### src/rtl/ex_mem_skid_pkg.sv
// Shared types for the EX/MEM boundary.
// Entry layout {wd, wreg, wdata} and zero constants.
package ex_mem_skid_pkg;

  localparam int RegBus     = 32;
  localparam int RegAddrBus = 5;

  localparam logic [RegBus-1:0] ZeroWord = '0;

  typedef struct packed {
    logic [RegAddrBus-1:0] wd;
    logic                  wreg;
    logic [RegBus-1:0]     wdata;
  } ex_mem_entry_t;

endpackage

### src/rtl/skid_slot.sv
// One valid bit plus one payload register.
// Clear wins over load and zeroes the payload.
module skid_slot
  import ex_mem_skid_pkg::*;
(
  input  logic          clk,
  input  logic          rst,
  input  logic          load,
  input  logic          clr,
  input  ex_mem_entry_t d,
  output logic          valid,
  output ex_mem_entry_t q
);

  // valid/payload register; clear beats load
  always_ff @(posedge clk or negedge rst) begin
    if (!rst) begin
      valid <= 1'b0;
      q     <= '0;
    end else if (clr) begin
      valid <= 1'b0;
      q     <= '0;
    end else if (load) begin
      valid <= 1'b1;
      q     <= d;
    end
  end

endmodule

### src/rtl/ex_mem_skid.sv
// EX->MEM two-entry skid buffer, registered ready.
// Optional ID bypass ports under EX_MEM_FWD_EN.
module ex_mem_skid
  import ex_mem_skid_pkg::*;
#(
  parameter int DATA_W = RegBus,
  parameter int ADDR_W = RegAddrBus
) (
  input  logic              clk,
  input  logic              rst,
  input  logic              flush_i,
  input  logic              ex_valid_i,
  output logic              ex_ready_o,
  input  logic [ADDR_W-1:0] wd_i,
  input  logic              wreg_i,
  input  logic [DATA_W-1:0] wdata_i,
  output logic              mem_valid_o,
  input  logic              mem_ready_i,
  output logic [ADDR_W-1:0] wd_o,
  output logic              wreg_o,
`ifdef EX_MEM_FWD_EN
  output logic              fwd_we_o,
  output logic [ADDR_W-1:0] fwd_wd_o,
  output logic [DATA_W-1:0] fwd_wdata_o,
`endif
  output logic [DATA_W-1:0] wdata_o
);

  ex_mem_entry_t in_e, main_q, skid_q, main_d;
  logic main_v, skid_v;
  logic main_ld, main_clr;
  logic skid_ld, skid_clr;
  logic in_x, out_x, skid_nxt;
  logic rdy_q;

  assign in_e  = '{wd: wd_i, wreg: wreg_i, wdata: wdata_i};
  assign in_x  = ex_valid_i & rdy_q;
  assign out_x = main_v & mem_ready_i;

  assign main_d = skid_v ? skid_q : in_e;

  // slot control derived from the occupancy state
  always_comb begin
    main_ld  = 1'b0;
    main_clr = flush_i;
    skid_ld  = 1'b0;
    skid_clr = flush_i;
    if (!flush_i) begin
      unique case (1'b1)
        skid_v: begin
          if (out_x) begin
            main_ld  = 1'b1;
            skid_clr = 1'b1;
          end
        end
        (main_v & ~skid_v): begin
          if (in_x && out_x)  main_ld  = 1'b1;
          else if (in_x)      skid_ld  = 1'b1;
          else if (out_x)     main_clr = 1'b1;
        end
        default: begin
          if (in_x) main_ld = 1'b1;
        end
      endcase
    end
  end

  assign skid_nxt = skid_ld | (skid_v & ~skid_clr);

  // ready is a flop so MEM stalls never reach EX combinationally
  always_ff @(posedge clk or negedge rst) begin
    if (!rst) rdy_q <= 1'b1;
    else      rdy_q <= ~skid_nxt;
  end

  skid_slot u_main (
    .clk   (clk),
    .rst   (rst),
    .load  (main_ld),
    .clr   (main_clr),
    .d     (main_d),
    .valid (main_v),
    .q     (main_q)
  );

  skid_slot u_skid (
    .clk   (clk),
    .rst   (rst),
    .load  (skid_ld),
    .clr   (skid_clr),
    .d     (in_e),
    .valid (skid_v),
    .q     (skid_q)
  );

  assign ex_ready_o  = rdy_q;
  assign mem_valid_o = main_v;
  assign wd_o        = main_q.wd;
  assign wreg_o      = main_q.wreg;
  assign wdata_o     = main_q.wdata;

`ifdef EX_MEM_FWD_EN
  ex_mem_entry_t yng;
  assign yng         = skid_v ? skid_q : main_q;
  assign fwd_we_o    = (skid_v | main_v) & yng.wreg;
  assign fwd_wd_o    = yng.wd;
  assign fwd_wdata_o = yng.wdata;
`endif

endmodule
### config.mk
export PLATFORM = asap7
export DESIGN_NAME = ex_mem_skid
export DESIGN_NICKNAME = d
export VERILOG_FILES = /design/src/rtl/ex_mem_skid_pkg.sv /design/src/rtl/skid_slot.sv /design/src/rtl/ex_mem_skid.sv
export SDC_FILE = /design/constraint.sdc
export NUM_CORES = 1
export LEC_CHECK = 0
export ABC_AREA = 1
export CAP_MARGIN = 20
export CORE_ASPECT_RATIO = 0.6
export CORE_MARGIN = 1.2
export CORE_UTILIZATION = 45
export CORNER = BC
export DETAILED_ROUTE_END_ITERATION = 10
export DONT_BUFFER_PORTS = 1
export PLACE_DENSITY_LB_ADDON = 0.1
export SLEW_MARGIN = 10
export SYNTH_ARGS = -nofsm -noshare
export SYNTH_HDL_FRONTEND = slang
export SYNTH_SLANG_ARGS = --single-unit
### constraint.sdc
# times in ps, capacitances in fF
create_clock -name clk -period 340 [get_ports clk]
set_clock_uncertainty 5 [all_clocks]
set_input_delay 68 -clock clk [delete_from_list [all_inputs] [get_ports clk]]
set_output_delay 68 -clock clk [all_outputs]
set_load 2 [all_outputs]
# Word-level counts from Yosys, hierarchy flattened
# Cells that the tools add are included.
# Widths: inputs -> output; s select.
[word_totals]
out_inout_bits = 40
wordCells = 43
input_bits = 43
regBits = 79
[classes]
n_mux = 23
n_reduce_logical = 3
bitwise = 8
[op_table]
columns = ["cell", "n"]
rows = [
  ["$mux 38", 5],
  ["$mux 1", 17],
  ["$and 1x1->1", 4],
  ["$reduce_bool 2->1", 2],
  ["$not 1->1", 3],
  ["$pmux 1 s2", 1],
  ["$logic_and 1x1->1", 1],
  ["$or 1x1->1", 1],
]

# Logic depth before layout (Yosys ltp)
# Gate-level depths: netlist of the first run.
[depth]
ltp_word = 8
mapped_depth = 8
ltp_nobuf = 5

# Hierarchy
# Synthesis of the first run repeated with hierarchy kept, for this count alone.
[unflattened]
cells_unflattened = 523
hier_area_um2 = 72.229
[by_module_without_submodules]
columns = ["module", "area_each_um2", "n_inst", "cells_per_inst"]
rows = [
  ["skid_slot", 31.391, 2, 209],
  ["ex_mem_skid", 9.448, 1, 105],
]

# Worst setup path after synthesis of the first run
# No wires, ideal clock.
[synth_timing]
kind = "input port to flip-flop"
from = "in flush_i"
to = "reg u_skid.q[0] (netlist bit)"
cell_stages = 7
t_arrival_ps = 174.6
path_slack_ps = 145.5
t_required_ps = 320.0
setup_time_ps = 15.0
cell_sequence = "INVx2 > OAI21x1 > BUFx3 > BUFx3 > AOI21x1 > OAI21x1 > NAND2x1"
[synth_via]
elab_chain_cells = 2
[synth_rtl]
columns = ["element", "line_no", "rtl"]
rows = [
  ["start: declaration", "ex_mem_skid.sv:11", "input logic flush_i,"],
  ["$mux 1", "ex_mem_skid.sv:48", "if (!flush_i) begin"],
  ["$mux 38 or $reduce_bool 2->1 (tied branches)", "n/a", ""],
  ["end signal: assignment", "skid_slot.sv:19", "q <= '0;"],
  ["end signal: assignment", "skid_slot.sv:22", "q <= '0;"],
  ["end signal: assignment", "skid_slot.sv:25", "q <= d;"],
  ["end: declaration", "skid_slot.sv:12", "output ex_mem_entry_t q"],
]
# Several ways; a longest one is shown, not always the timed one.
# A chain may end at the register's enable or synchronous reset.

# Worst setup path in the final report of the first run
[layout_timing]
from = "reg u_skid.valid"
to = "reg u_skid.q[34] (netlist bit)"
[layout_via]
elab_chain_cells = 5
[layout_rtl]
columns = ["element", "line_no", "rtl"]
rows = [
  ["start: declaration", "skid_slot.sv:11", "output logic valid,"],
  ["start signal: assignment", "skid_slot.sv:18", "valid <= 1'b0;"],
  ["start signal: assignment", "skid_slot.sv:21", "valid <= 1'b0;"],
  ["start signal: assignment", "skid_slot.sv:24", "valid <= 1'b1;"],
  ["$not 1->1", "ex_mem_skid.sv:56", "(main_v & ~skid_v): begin"],
  ["$and 1x1->1", "ex_mem_skid.sv:56", ""],
  ["$mux 1", "ex_mem_skid.sv:49", "unique case (1'b1)"],
  ["$mux 1", "ex_mem_skid.sv:48", ""],
  ["$reduce_bool 2->1 (no line)", "n/a", ""],
]
# Several ways; a longest one is shown, not always the timed one.

==> results of run 1 <==
[cell families (layout without fill, tap and decap cells)]
group | after synthesis | in the layout | synth area share
simple gates | 166 | 166 | 0.2434
other cells | 1 | 79 | 0.0005220
compound gates | 195 | 195 | 0.2714
flops | 79 | 79 | 0.3574
buf+inv | 178 | 162 | 0.1272
[registers in the layout (all words and copies together), names as in the netlist]
signal,count
u_main.q,38
u_skid.q,38
ex_ready_o,1
u_main.valid,1
u_skid.valid,1
[final cells by class]
| cell class | count | area (sq um) | area share |
|---|---|---|---|
| clock buffers | 14 | 1.866 | 0.02105 |
| clock inverters | 1 | 0.08748 | 0.0009868 |
| inverters | 123 | 5.468 | 0.06168 |
| multi-input cells | 361 | 43.39 | 0.4895 |
| flip-flops and latches | 79 | 29.95 | 0.3378 |
| well taps | 76 | 2.216 | 0.02500 |
| tie cells | 79 | 3.455 | 0.03898 |
| repair buffers | 24 | 2.216 | 0.02500 |
[power breakdown]
group	internal, mW	switching [mW]	leakage, nW
clock	0.141	0.126	1.63
combinational	0.0862	0.212	29.4
sequential	0.314	0.0303	8.71
[synth_stat cells]
cell type and instances:
BUFx6f 10, INVx4 1, DFFASRHQNx1 79, NAND2x1 82, NOR2x2 1, NOR2x1 2, INVx2 3, AND3x2 1
AOI21x1 77, BUFx4f 2, BUFx5 1, TIEHIx1 1, BUFx3 22, INVx1 119, NAND2x2 2, NAND3x1 78
BUFx2 20, OAI21x1 118
[per-layer routing]
metal  global-route usage  routed length (microns)
M7                      0                        0
M6                      0                        0
M5                0.02276                       73
M4                0.04723                      239
M3                 0.1448                      728
M2                 0.2043                      709
[worst max-delay path, cell delays in order, from the launching register on]
cell and delay [ps]:
DFFASRHQNx1 56, BUFx3 54, NAND3x1 31, NOR2x1 32, BUFx6f 36, OAI21x1 16
NAND2x1 8
[cells in the final DEF (no fill, tap or decap), types with 2 or more instances in the layout]
cell type,instances
BUFx12,3
AOI21x1,77
INVx1,119
NAND2x2,4
BUFx3,17
INVx2,3
NAND3x1,77
NOR2x1,2
BUFx2,5
INVx4,2
DFFASRHQNx1,79
BUFx6f,3
OAI21x1,118
TIEHIx1,79
NAND2x1,80
BUFx4,9
[metrics by stage]
step                hold slack, ps  power [mW]  instance area, sq um
floorplan                    37.21      0.6290                 87.20
global placement             48.17      0.6413                 86.40
detailed placement           48.25      0.6442                 86.40
CTS                          10.50      0.9183                 88.65
global route                 10.52      0.9431                 88.65
finish                       10.02      0.9103                 88.65
[path summary, 6_finish.rpt]
check | from | to | slack [ps] | depth (start not counted)
max in group asynchronous | rst | u_main.q[7] | 260 | 1
setup reg to reg | u_skid.valid | u_skid.q[34] | 80 | 6
min in group clk | wdata_i[27] | u_skid.q[27] | 20 | 4
setup / recovery | u_skid.valid | u_skid.q[34] | 80 | 6
hold / removal | rst | u_main.q[28] | 10 | 1
hold reg to reg | u_skid.q[18] | u_main.q[18] | 46 | 3
==> summary.md, run 1 <==
| Metric | Value |
|---|---|
| Post-CTS Setup Inserts | `0` |
| Post-Syn Area | `between 80 and 90 sq um` |
| # placed instances | `738` |
| Iter 0 DRT Violations | `99` |
| RSZ-0062 raised after global routing | `false` |
| GPL Wtd Cong | `0.5264` |
| Critical path capture point type | `flop` |
| Leading area contributor after synthesis | `DFFASRHQNx1` |
| Slew Limit Fails | `0` |
| Distinct cells, synth | `18` |
| Slew margin rel. | `0.5411` |
| Number of antenna diodes | `0` |
| Post-synth top area share | `0.3574` |
| Largest net degree at the start of global routing | `43` |
| Final core utilization | `0.4923` |
| First-pass GRT wire length | `2.755 mm` |
| FMAX | `3842 MHz` |
| CTS buffer count | `9` |
| Congestion Overflow GR | `0` |
| Number of I/O pins | `83` |
| Routed wire per std cell | `between 2 and 2.5 microns` |
| DP Worst Slack | `85.51 ps` |
| Hold violation total from the final report | `0` |
| Die Area | `roughly 260 sq um` |
| Clock sink count | `79` |
| Leak Pwr | `slightly below 40 nW` |
| Synth warnings | `1` |
| Synth top area cells | `DFFASRHQNx1, OAI21x1, NAND3x1` |
| Core Area | `180.1 sq um` |
| Post-route insts no fill | `757` |
| Max Cap Viol | `0` |
| Crit path launch type | `flop` |
| Final setup violation count | `0` |
| DR vias | `roughly 5400` |
| CTS clock-pin slew for the worst setup and hold paths | `between 20 and 25 ps` |
| Nets@finish | `720` |
| Syn Area/Cell | `0.1354 sq um` |
| Vias in the first global route | `4812` |
| Tightest Pin Transition | `146.9 ps` |
| Vias/cell | `7.081` |
| Crit path time final | `260.3 ps` |
| Layout overhead on the synthesized area | `5.795%` |
| Row cnt | `38` |
| CTS root buf | `BUFx4` |
| Post-route ant nets | `0` |
| Syn Inst Count | `619` |
| Gr usage total | `0.08480` |
| Die H | `12.97 microns` |
| Flops & latches, synth | `79` |
| Crit Path Class | `reg2reg` |
| Drt drc | `0` |
| DP Wirelength | `around 1.2 mm` |
| Hold-fix buffers at CTS | `4` |
| DRT Pass-1 Iters | `3` |
| Share of layout cells above drive strength 1 | `0.07342` |
| PostCTS Resize Cnt | `0` |
| CP arrival | `300 ps` |
| Hold Path Class | `in2async` |
| Final Cycle Share | `0.7655` |
| CP required | `379 ps` |
| Port Buf Inserts | `0` |
| Crit-path max FO | `slightly above 40` |
| CTS H-tree lvls | `3` |
| Initial Util | `0.4653` |
| Maximum buffer depth of the clock tree | `2` |
| Filler cells | `around 950` |
| Final worst slack | `79.74 ps` |
| WL final | `1.751 mm` |
| Max IR drop VDD | `0.002680 V` |
| Power Density | `10270 mW/mm^2` |
| Sequential area share after synthesis | `0.3574` |
| Outcome | `completed` |
| Worst-Skew Late Latency | `49 ps` |
| TNS Setup | `0 ps` |
| Die width | `between 20 and 25 microns` |
| CTS tree | `built` |
No activity file was read; power rests on OpenSTA's default activity.
==> run 2: changes to the inputs <==
==> constraint.sdc (replaced) <==
# times in ps, capacitances in fF
create_clock -name clk -period 230 [get_ports clk]
set_clock_uncertainty 5 [all_clocks]
set_input_delay 46 -clock clk [delete_from_list [all_inputs] [get_ports clk]]
set_output_delay 46 -clock clk [all_outputs]
set_load 2 [all_outputs]
==> summary.md, run 2 (synthesis gave the netlist of run 1 again) <==
| Metric | Value |
|---|---|
| Outcome | `completed` |
| Vias in the first global route | `5168` |
| Vias/cell | `7.108` |
| Number of antenna diodes | `0` |
| Initial Util | `0.4653` |
| DP Wirelength | `about 1.2 mm` |
| Post-route insts no fill | `about 800` |
| # placed instances | `747` |
| Die width | `20.02 microns` |
| CTS root buf | `BUFx4` |
| CTS buffer count | `9` |
| Nets@finish | `between 700 and 800` |
| Gr usage total | `0.08790` |
| CTS clock-pin slew for the worst setup and hold paths | `approximately 18 ps` |
| Layout overhead on the synthesized area | `10.25%` |
| CP arrival | `246 ps` |
| Routed wire per std cell | `2.294 microns` |
| CTS tree | `built` |
| Power Density | `between 10000 and 15000 mW/mm^2` |
| Clock share of power | `0.256` |
| Core Area | `180.1 sq um` |
| Post-route ant nets | `0` |
| Final Cycle Share | `0.9097` |
| CTS H-tree lvls | `3` |
| Row cnt | `38` |
| Crit Path Class | `reg2reg` |
| DR vias | `between 5000 and 6000` |
| DP Worst Slack | `28.16 ps` |
| Maximum buffer depth of the clock tree | `2` |
| CP required | `267 ps` |
| Part of the power in registers | `0.388` |
| Sw power | `0.5452 mW` |
| Most common cell after layout, fill and taps aside | `INVx1` |
| Congestion Overflow GR | `0` |
| Max IR drop VDD | `0.003415 V` |
| Slew Limit Fails | `0` |
| Die Area | `259.6 sq um` |
| Int Power | `between 0.7 and 0.8 mW` |
| Critical path capture point type | `flop` |
| Iter 0 DRT Violations | `89` |
| Most frequent cells in the layout | `INVx1, OAI21x1, NAND2x1` |
| Hold Path Class | `in2reg` |
| Tightest Pin Transition | `126.2 ps` |
| WL final | `1.844 mm` |
| Drt drc | `0` |
| Max Cap Viol | `0` |
| Leak Pwr | `42.70 nW` |
| Hold violation total from the final report | `0` |
| Slew margin rel. | `0.6056` |
| Crit path time final | `approximately 210 ps` |
| RSZ-0062 raised after global routing | `false` |
| First-pass GRT wire length | `2.864 mm` |
| Port Buf Inserts | `0` |
| Clock sink count | `79` |
| Sw frac | `0.4142` |
| Share of layout cells above drive strength 1 | `0.1332` |
| Die H | `12.97 microns` |
| DRT Pass-1 Iters | `4` |
| Largest net degree at the start of global routing | `80` |
| Regs by FF count | `u_main.q: 38 flops, u_skid.q: 38 flops` |
| Number of I/O pins | `83` |
| Comb power frac | `0.356` |
| Crit path launch type | `flop` |
| Worst-Skew Late Latency | `48 ps` |
| Post-CTS Setup Inserts | `0` |
| Final worst slack | `20.76 ps` |
| FMAX | `around 4800 MHz` |
| Crit-path max FO | `21` |
| Final setup violation count | `0` |
| TNS Setup | `0 ps` |
| GPL Wtd Cong | `~0.53` |
==> run 2: changes by cell type in the layout (fill, tap and decap cells not counted), sizes merged <==
cell	before	now
INV	124	123
BUF	38	86
==> run 2: path summary, 6_finish.rpt <==
| kind | from | end | slack (ps) | depth (start not counted) |
|---|---|---|---|---|
| min in group asynchronous | rst | u_skid.q[24] | 10 | 2 |
| min | wdata_i[11] | u_main.q[11] | 5 | 4 |
| max | u_skid.valid | u_main.q[17] | 21 | 4 |
| max in group asynchronous | rst | ex_ready_o | 151 | 2 |
| max reg2reg | u_skid.valid | u_main.q[17] | 21 | 4 |
| min reg2reg | u_skid.q[26] | u_main.q[26] | 46 | 3 |
==> run 2: metal layers <==
layer	wire (microns)	global-route usage	share of wire
M2	796	0.2263	0.43
M4	207	0.03527	0.11
M5	67	0.02276	0.036
M3	772	0.1492	0.42
M6	0	0	0
M7	0	0	0
==> run 2: critical path: stages, from the launching register on <==
cell and delay, ps:
DFFASRHQNx1 75, OAI21x1 31, BUFx3 43, NAND3x1 30, AOI21x1 9
==> run 2: timing repair <==
item	in CTS	in global routing
setup endpoints to repair	0	0
hold buffers	39	2
endpoints found under the hold margin	117	6
==> run 2: area by class of cell <==
class | count | area [sq um]
clock buffers | 16 | 1.633
fillers | 959 | 87.68
inverters | 123 | 5.468
multi-input cells | 361 | 43.39
flip-flops and latches | 79 | 29.95
well taps | 76 | 2.216
tie cells | 79 | 3.455
repair buffers | 70 | 6.269
==> run 2: stage by stage <==
stage / util / power [mW] / hold slack (ps) / area, sq um
5_1_grt: 0.5130 / 1.362 / 4.175 / 92.38
6_report: 0.5130 / 1.316 / 5.447 / 92.38
3_3_place_gp: 0.4868 / 0.9593 / 31.95 / 87.66
2_1_floorplan: - / 0.9298 / 15.21 / 87.20
3_5_place_dp: 0.4868 / 0.9636 / 31.95 / 87.66
4_1_cts: 0.5122 / 1.324 / 0.4782 / 92.23
==> run 2: power groups by stage <==
| stage | Sequential (mW) | Combinational [mW] | Clock [mW] |
|---|---|---|---|
| after global routing | 0.514 | 0.495 | 0.354 |
| after floorplan | 0.513 | 0.417 | 0 |
| final | 0.510 | 0.469 | 0.337 |
| after CTS | 0.511 | 0.471 | 0.342 |
| after detailed placement | 0.521 | 0.443 | 0 |
| after global placement | 0.521 | 0.439 | 0 |
==> run 3: changes to the inputs <==
--- a/config.mk
+++ b/config.mk
@@ -5,11 +5,11 @@
 export SDC_FILE = /design/constraint.sdc
 export NUM_CORES = 1
 export LEC_CHECK = 0
-export ABC_AREA = 1
+export ABC_AREA = 0
 export CAP_MARGIN = 20
 export CORE_ASPECT_RATIO = 0.6
 export CORE_MARGIN = 1.2
-export CORE_UTILIZATION = 45
+export CORE_UTILIZATION = 50
 export CORNER = BC
 export DETAILED_ROUTE_END_ITERATION = 10
 export DONT_BUFFER_PORTS = 1
==> constraint.sdc (replaced) <==
# times in ps, capacitances in fF
create_clock -name clk -period 230 [get_ports clk]
set_clock_uncertainty 5 [all_clocks]
set_input_delay 46 -clock clk [delete_from_list [all_inputs] [get_ports clk]]
set_output_delay 46 -clock clk [all_outputs]
set_load 1 [all_outputs]
==> summary.md, run 3 <==
| Metric | Value |
|---|---|
| Outcome | `completed` |
| Hold wc startpoint | `wdata_i[4]` |
| FMAX | `~4600 MHz` |
| Largest net degree at the start of global routing | `80` |
| Crit Path Class | `reg2reg` |
| Core Area | `111.1 sq um` |
| CTS tree | `built` |
| CTS buffer count | `9` |
| First-pass GRT wire length | `1.978 mm` |
| Top cells by count, synth | `DFFASRHQNx1, INVx1, AO21x1` |
| M2 wire length | `roughly 460 microns` |
| Final setup violation count | `0` |
| Initial Util | `0.5147` |
| Gr usage total | `0.09116` |
| R2r setup slk | `13 ps` |
| Comb power frac | `0.256` |
| Distinct cells, synth | `23` |
| Worst R2R Start | `u_skid.valid` |
| Post-synth top flop | `DFFASRHQNx1` |
| Slew Limit Fails | `0` |
| Hold Path Class | `in2reg` |
| Flops & latches, synth | `79` |
| Clock sink count | `79` |
| Slew margin rel. | `0.5957` |
| Sw power | `0.3304 mW` |
| Critical path capture point type | `flop` |
| Port Buf Inserts | `0` |
| Share of layout cells above drive strength 1 | `0.2943` |
| Crit-path max FO | `38` |
| Post-synth top area share | `0.5237` |
| Syn Area/Cell | `0.1422 sq um` |
| DR vias | `4060` |
| Part of the power in registers | `0.376` |
| Routed wl M3 | `568 microns` |
| Reg-to-reg endpoint | `u_skid.q[16]` |
| Max Cap Viol | `0` |
| Hold violation total from the final report | `0` |
| Worst-Skew Late Latency | `47 ps` |
| RSZ-0062 raised after global routing | `false` |
| Drt drc | `0` |
| Filler cells | `613` |
| Power Density | `16130 mW/mm^2` |
| Clock share of power | `0.368` |
| Hold_ws | `between 2 and 3 ps` |
| Crit path launch type | `flop` |
| Vias in the first global route | `3760` |
| Die H | `10.68 microns` |
| Row cnt | `30` |
| Max IR drop VDD | `roughly 0.0043 V` |
| Leak Pwr | `28.63 nW` |
| Final Cycle Share | `0.9454` |
| Async SR Flop Fraction | `1.000` |
| Die Area | `173.1 sq um` |
| Sw frac | `0.3131` |
| Sequential area share after synthesis | `0.5237` |
| Hold EP | `u_skid.q[4]` |
| CP required | `between 200 and 300 ps` |
| CTS H-tree lvls | `3` |
| Regs by FF count | `u_main.q: 38 flops, u_skid.q: 38 flops` |
| CTS clock-pin slew for the worst setup and hold paths | `about 19 ps` |
| Iter 0 DRT Violations | `129` |
| Hold Path Depth | `2` |
| DRT Pass-1 Iters | `4` |
| Post-route ant nets | `0` |
| CP arrival | `256 ps` |
| Most frequent cells in the layout | `INVx1, DFFASRHQNx1, TIEHIx1` |
| Layout overhead on the synthesized area | `14.41%` |
| Routed wire per std cell | `2.208 microns` |
| TNS Setup | `0 ps` |
| Tightest Pin Transition | `about 130 ps` |
| Syn Inst Count | `402` |
| Congestion Overflow GR | `0` |
| Int Power | `0.7250 mW` |
| Post-Syn Area | `57.18 sq um` |
| WL final | `1.265 mm` |
| GPL Wtd Cong | `about 0.53` |
| Leading area contributor after synthesis | `DFFASRHQNx1` |
| R2r worst-path depth | `5` |
| Number of antenna diodes | `0` |
| Die width | `16.21 microns` |
| Synth top area cells | `DFFASRHQNx1, AO21x1, OA211x2` |
| Nets@finish | `around 550` |
| Vias/cell | `7.086` |
| DP Wirelength | `774.4 microns` |
| Synth warnings | `1` |
| Number of I/O pins | `between 80 and 90` |
| CTS root buf | `BUFx4` |
| Crit path time final | `217.4 ps` |
| Maximum buffer depth of the clock tree | `2` |
| M4 WL | `172 microns` |
## run 3: cell families after synthesis
| logic type | synth area share |
|---|---|
| compound gates | 0.2858 |
| simple gates | 0.07241 |
| buf+inv | 0.1173 |
| flops | 0.5237 |
| other cells | 0.0007649 |
## run 3: power groups by stage
stage	registers, mW	clock network [mW]	logic, mW
floorplan	0.404	0	0.234
global placement	0.406	0	0.243
detailed placement	0.406	0	0.244
CTS	0.397	0.391	0.270
global route	0.398	0.406	0.286
finish	0.397	0.388	0.270
## run 3: final cells by class
type	count	area [sq um]	area share
clock inverter	1	0.07290	0.001114
inverter	81	3.601	0.05505
tie	79	3.455	0.05282
sequential	79	29.95	0.4578
timing repair buffer	53	4.170	0.06374
tap	60	1.750	0.02674
clock buffer	15	1.939	0.02964
multi-input combinational	205	20.48	0.3131
## run 3: worst max-delay path: stages (launching register included)
cell and delay (ps):
DFFASRHQNx1 58, INVx4 20, OR4x1 29, AO21x2 49, AO22x1 33, BUFx2 14
## run 3: stage by stage
stage	area (sq um)	total power [mW]	utilization	setup slack [ps]	instances
global route	65.42	1.090	0.5888	8.289	573
CTS	65.27	1.059	0.5875	16.60	571
detailed placement	60.17	0.6502	0.5416	26.87	514
finish	65.42	1.055	0.5888	12.57	573
floorplan	60.59	0.6386	-	50.85	480
global placement	60.17	0.6489	0.5416	25.56	514
## run 3: how the worst max path moves through the flow
| stage | startpoint | endpoint | slack, ps | cells after the start |
|---|---|---|---|---|
| floorplan | u_main.valid | u_main.q[12] | 51 | 6 |
| global placement | u_main.valid | u_main.q[32] | 26 | 4 |
| detailed placement | u_skid.valid | u_main.q[28] | 27 | 5 |
| CTS | u_skid.valid | u_skid.q[16] | 17 | 5 |
| global route | u_skid.valid | u_skid.q[16] | 8 | 5 |
| finish | u_skid.valid | u_skid.q[16] | 13 | 5 |
## run 3: per-layer routing
| metal | vias up | part of all wire | global-route usage |
|---|---|---|---|
| M1 | 1504 | - | - |
| M6 | 0 | 0 | 0 |
| M4 | 59 | 0.14 | 0.04175 |
| M5 | 0 | 0.047 | 0.02332 |
| M3 | 309 | 0.45 | 0.1694 |
| M2 | 2188 | 0.37 | 0.2139 |
| M7 | - | 0 | 0 |
## run 3: what timing repair did
item,4_1_cts,5_1_grt
hold buffers,41,2
setup buffers,0,0
endpoints found under the hold margin,119,6
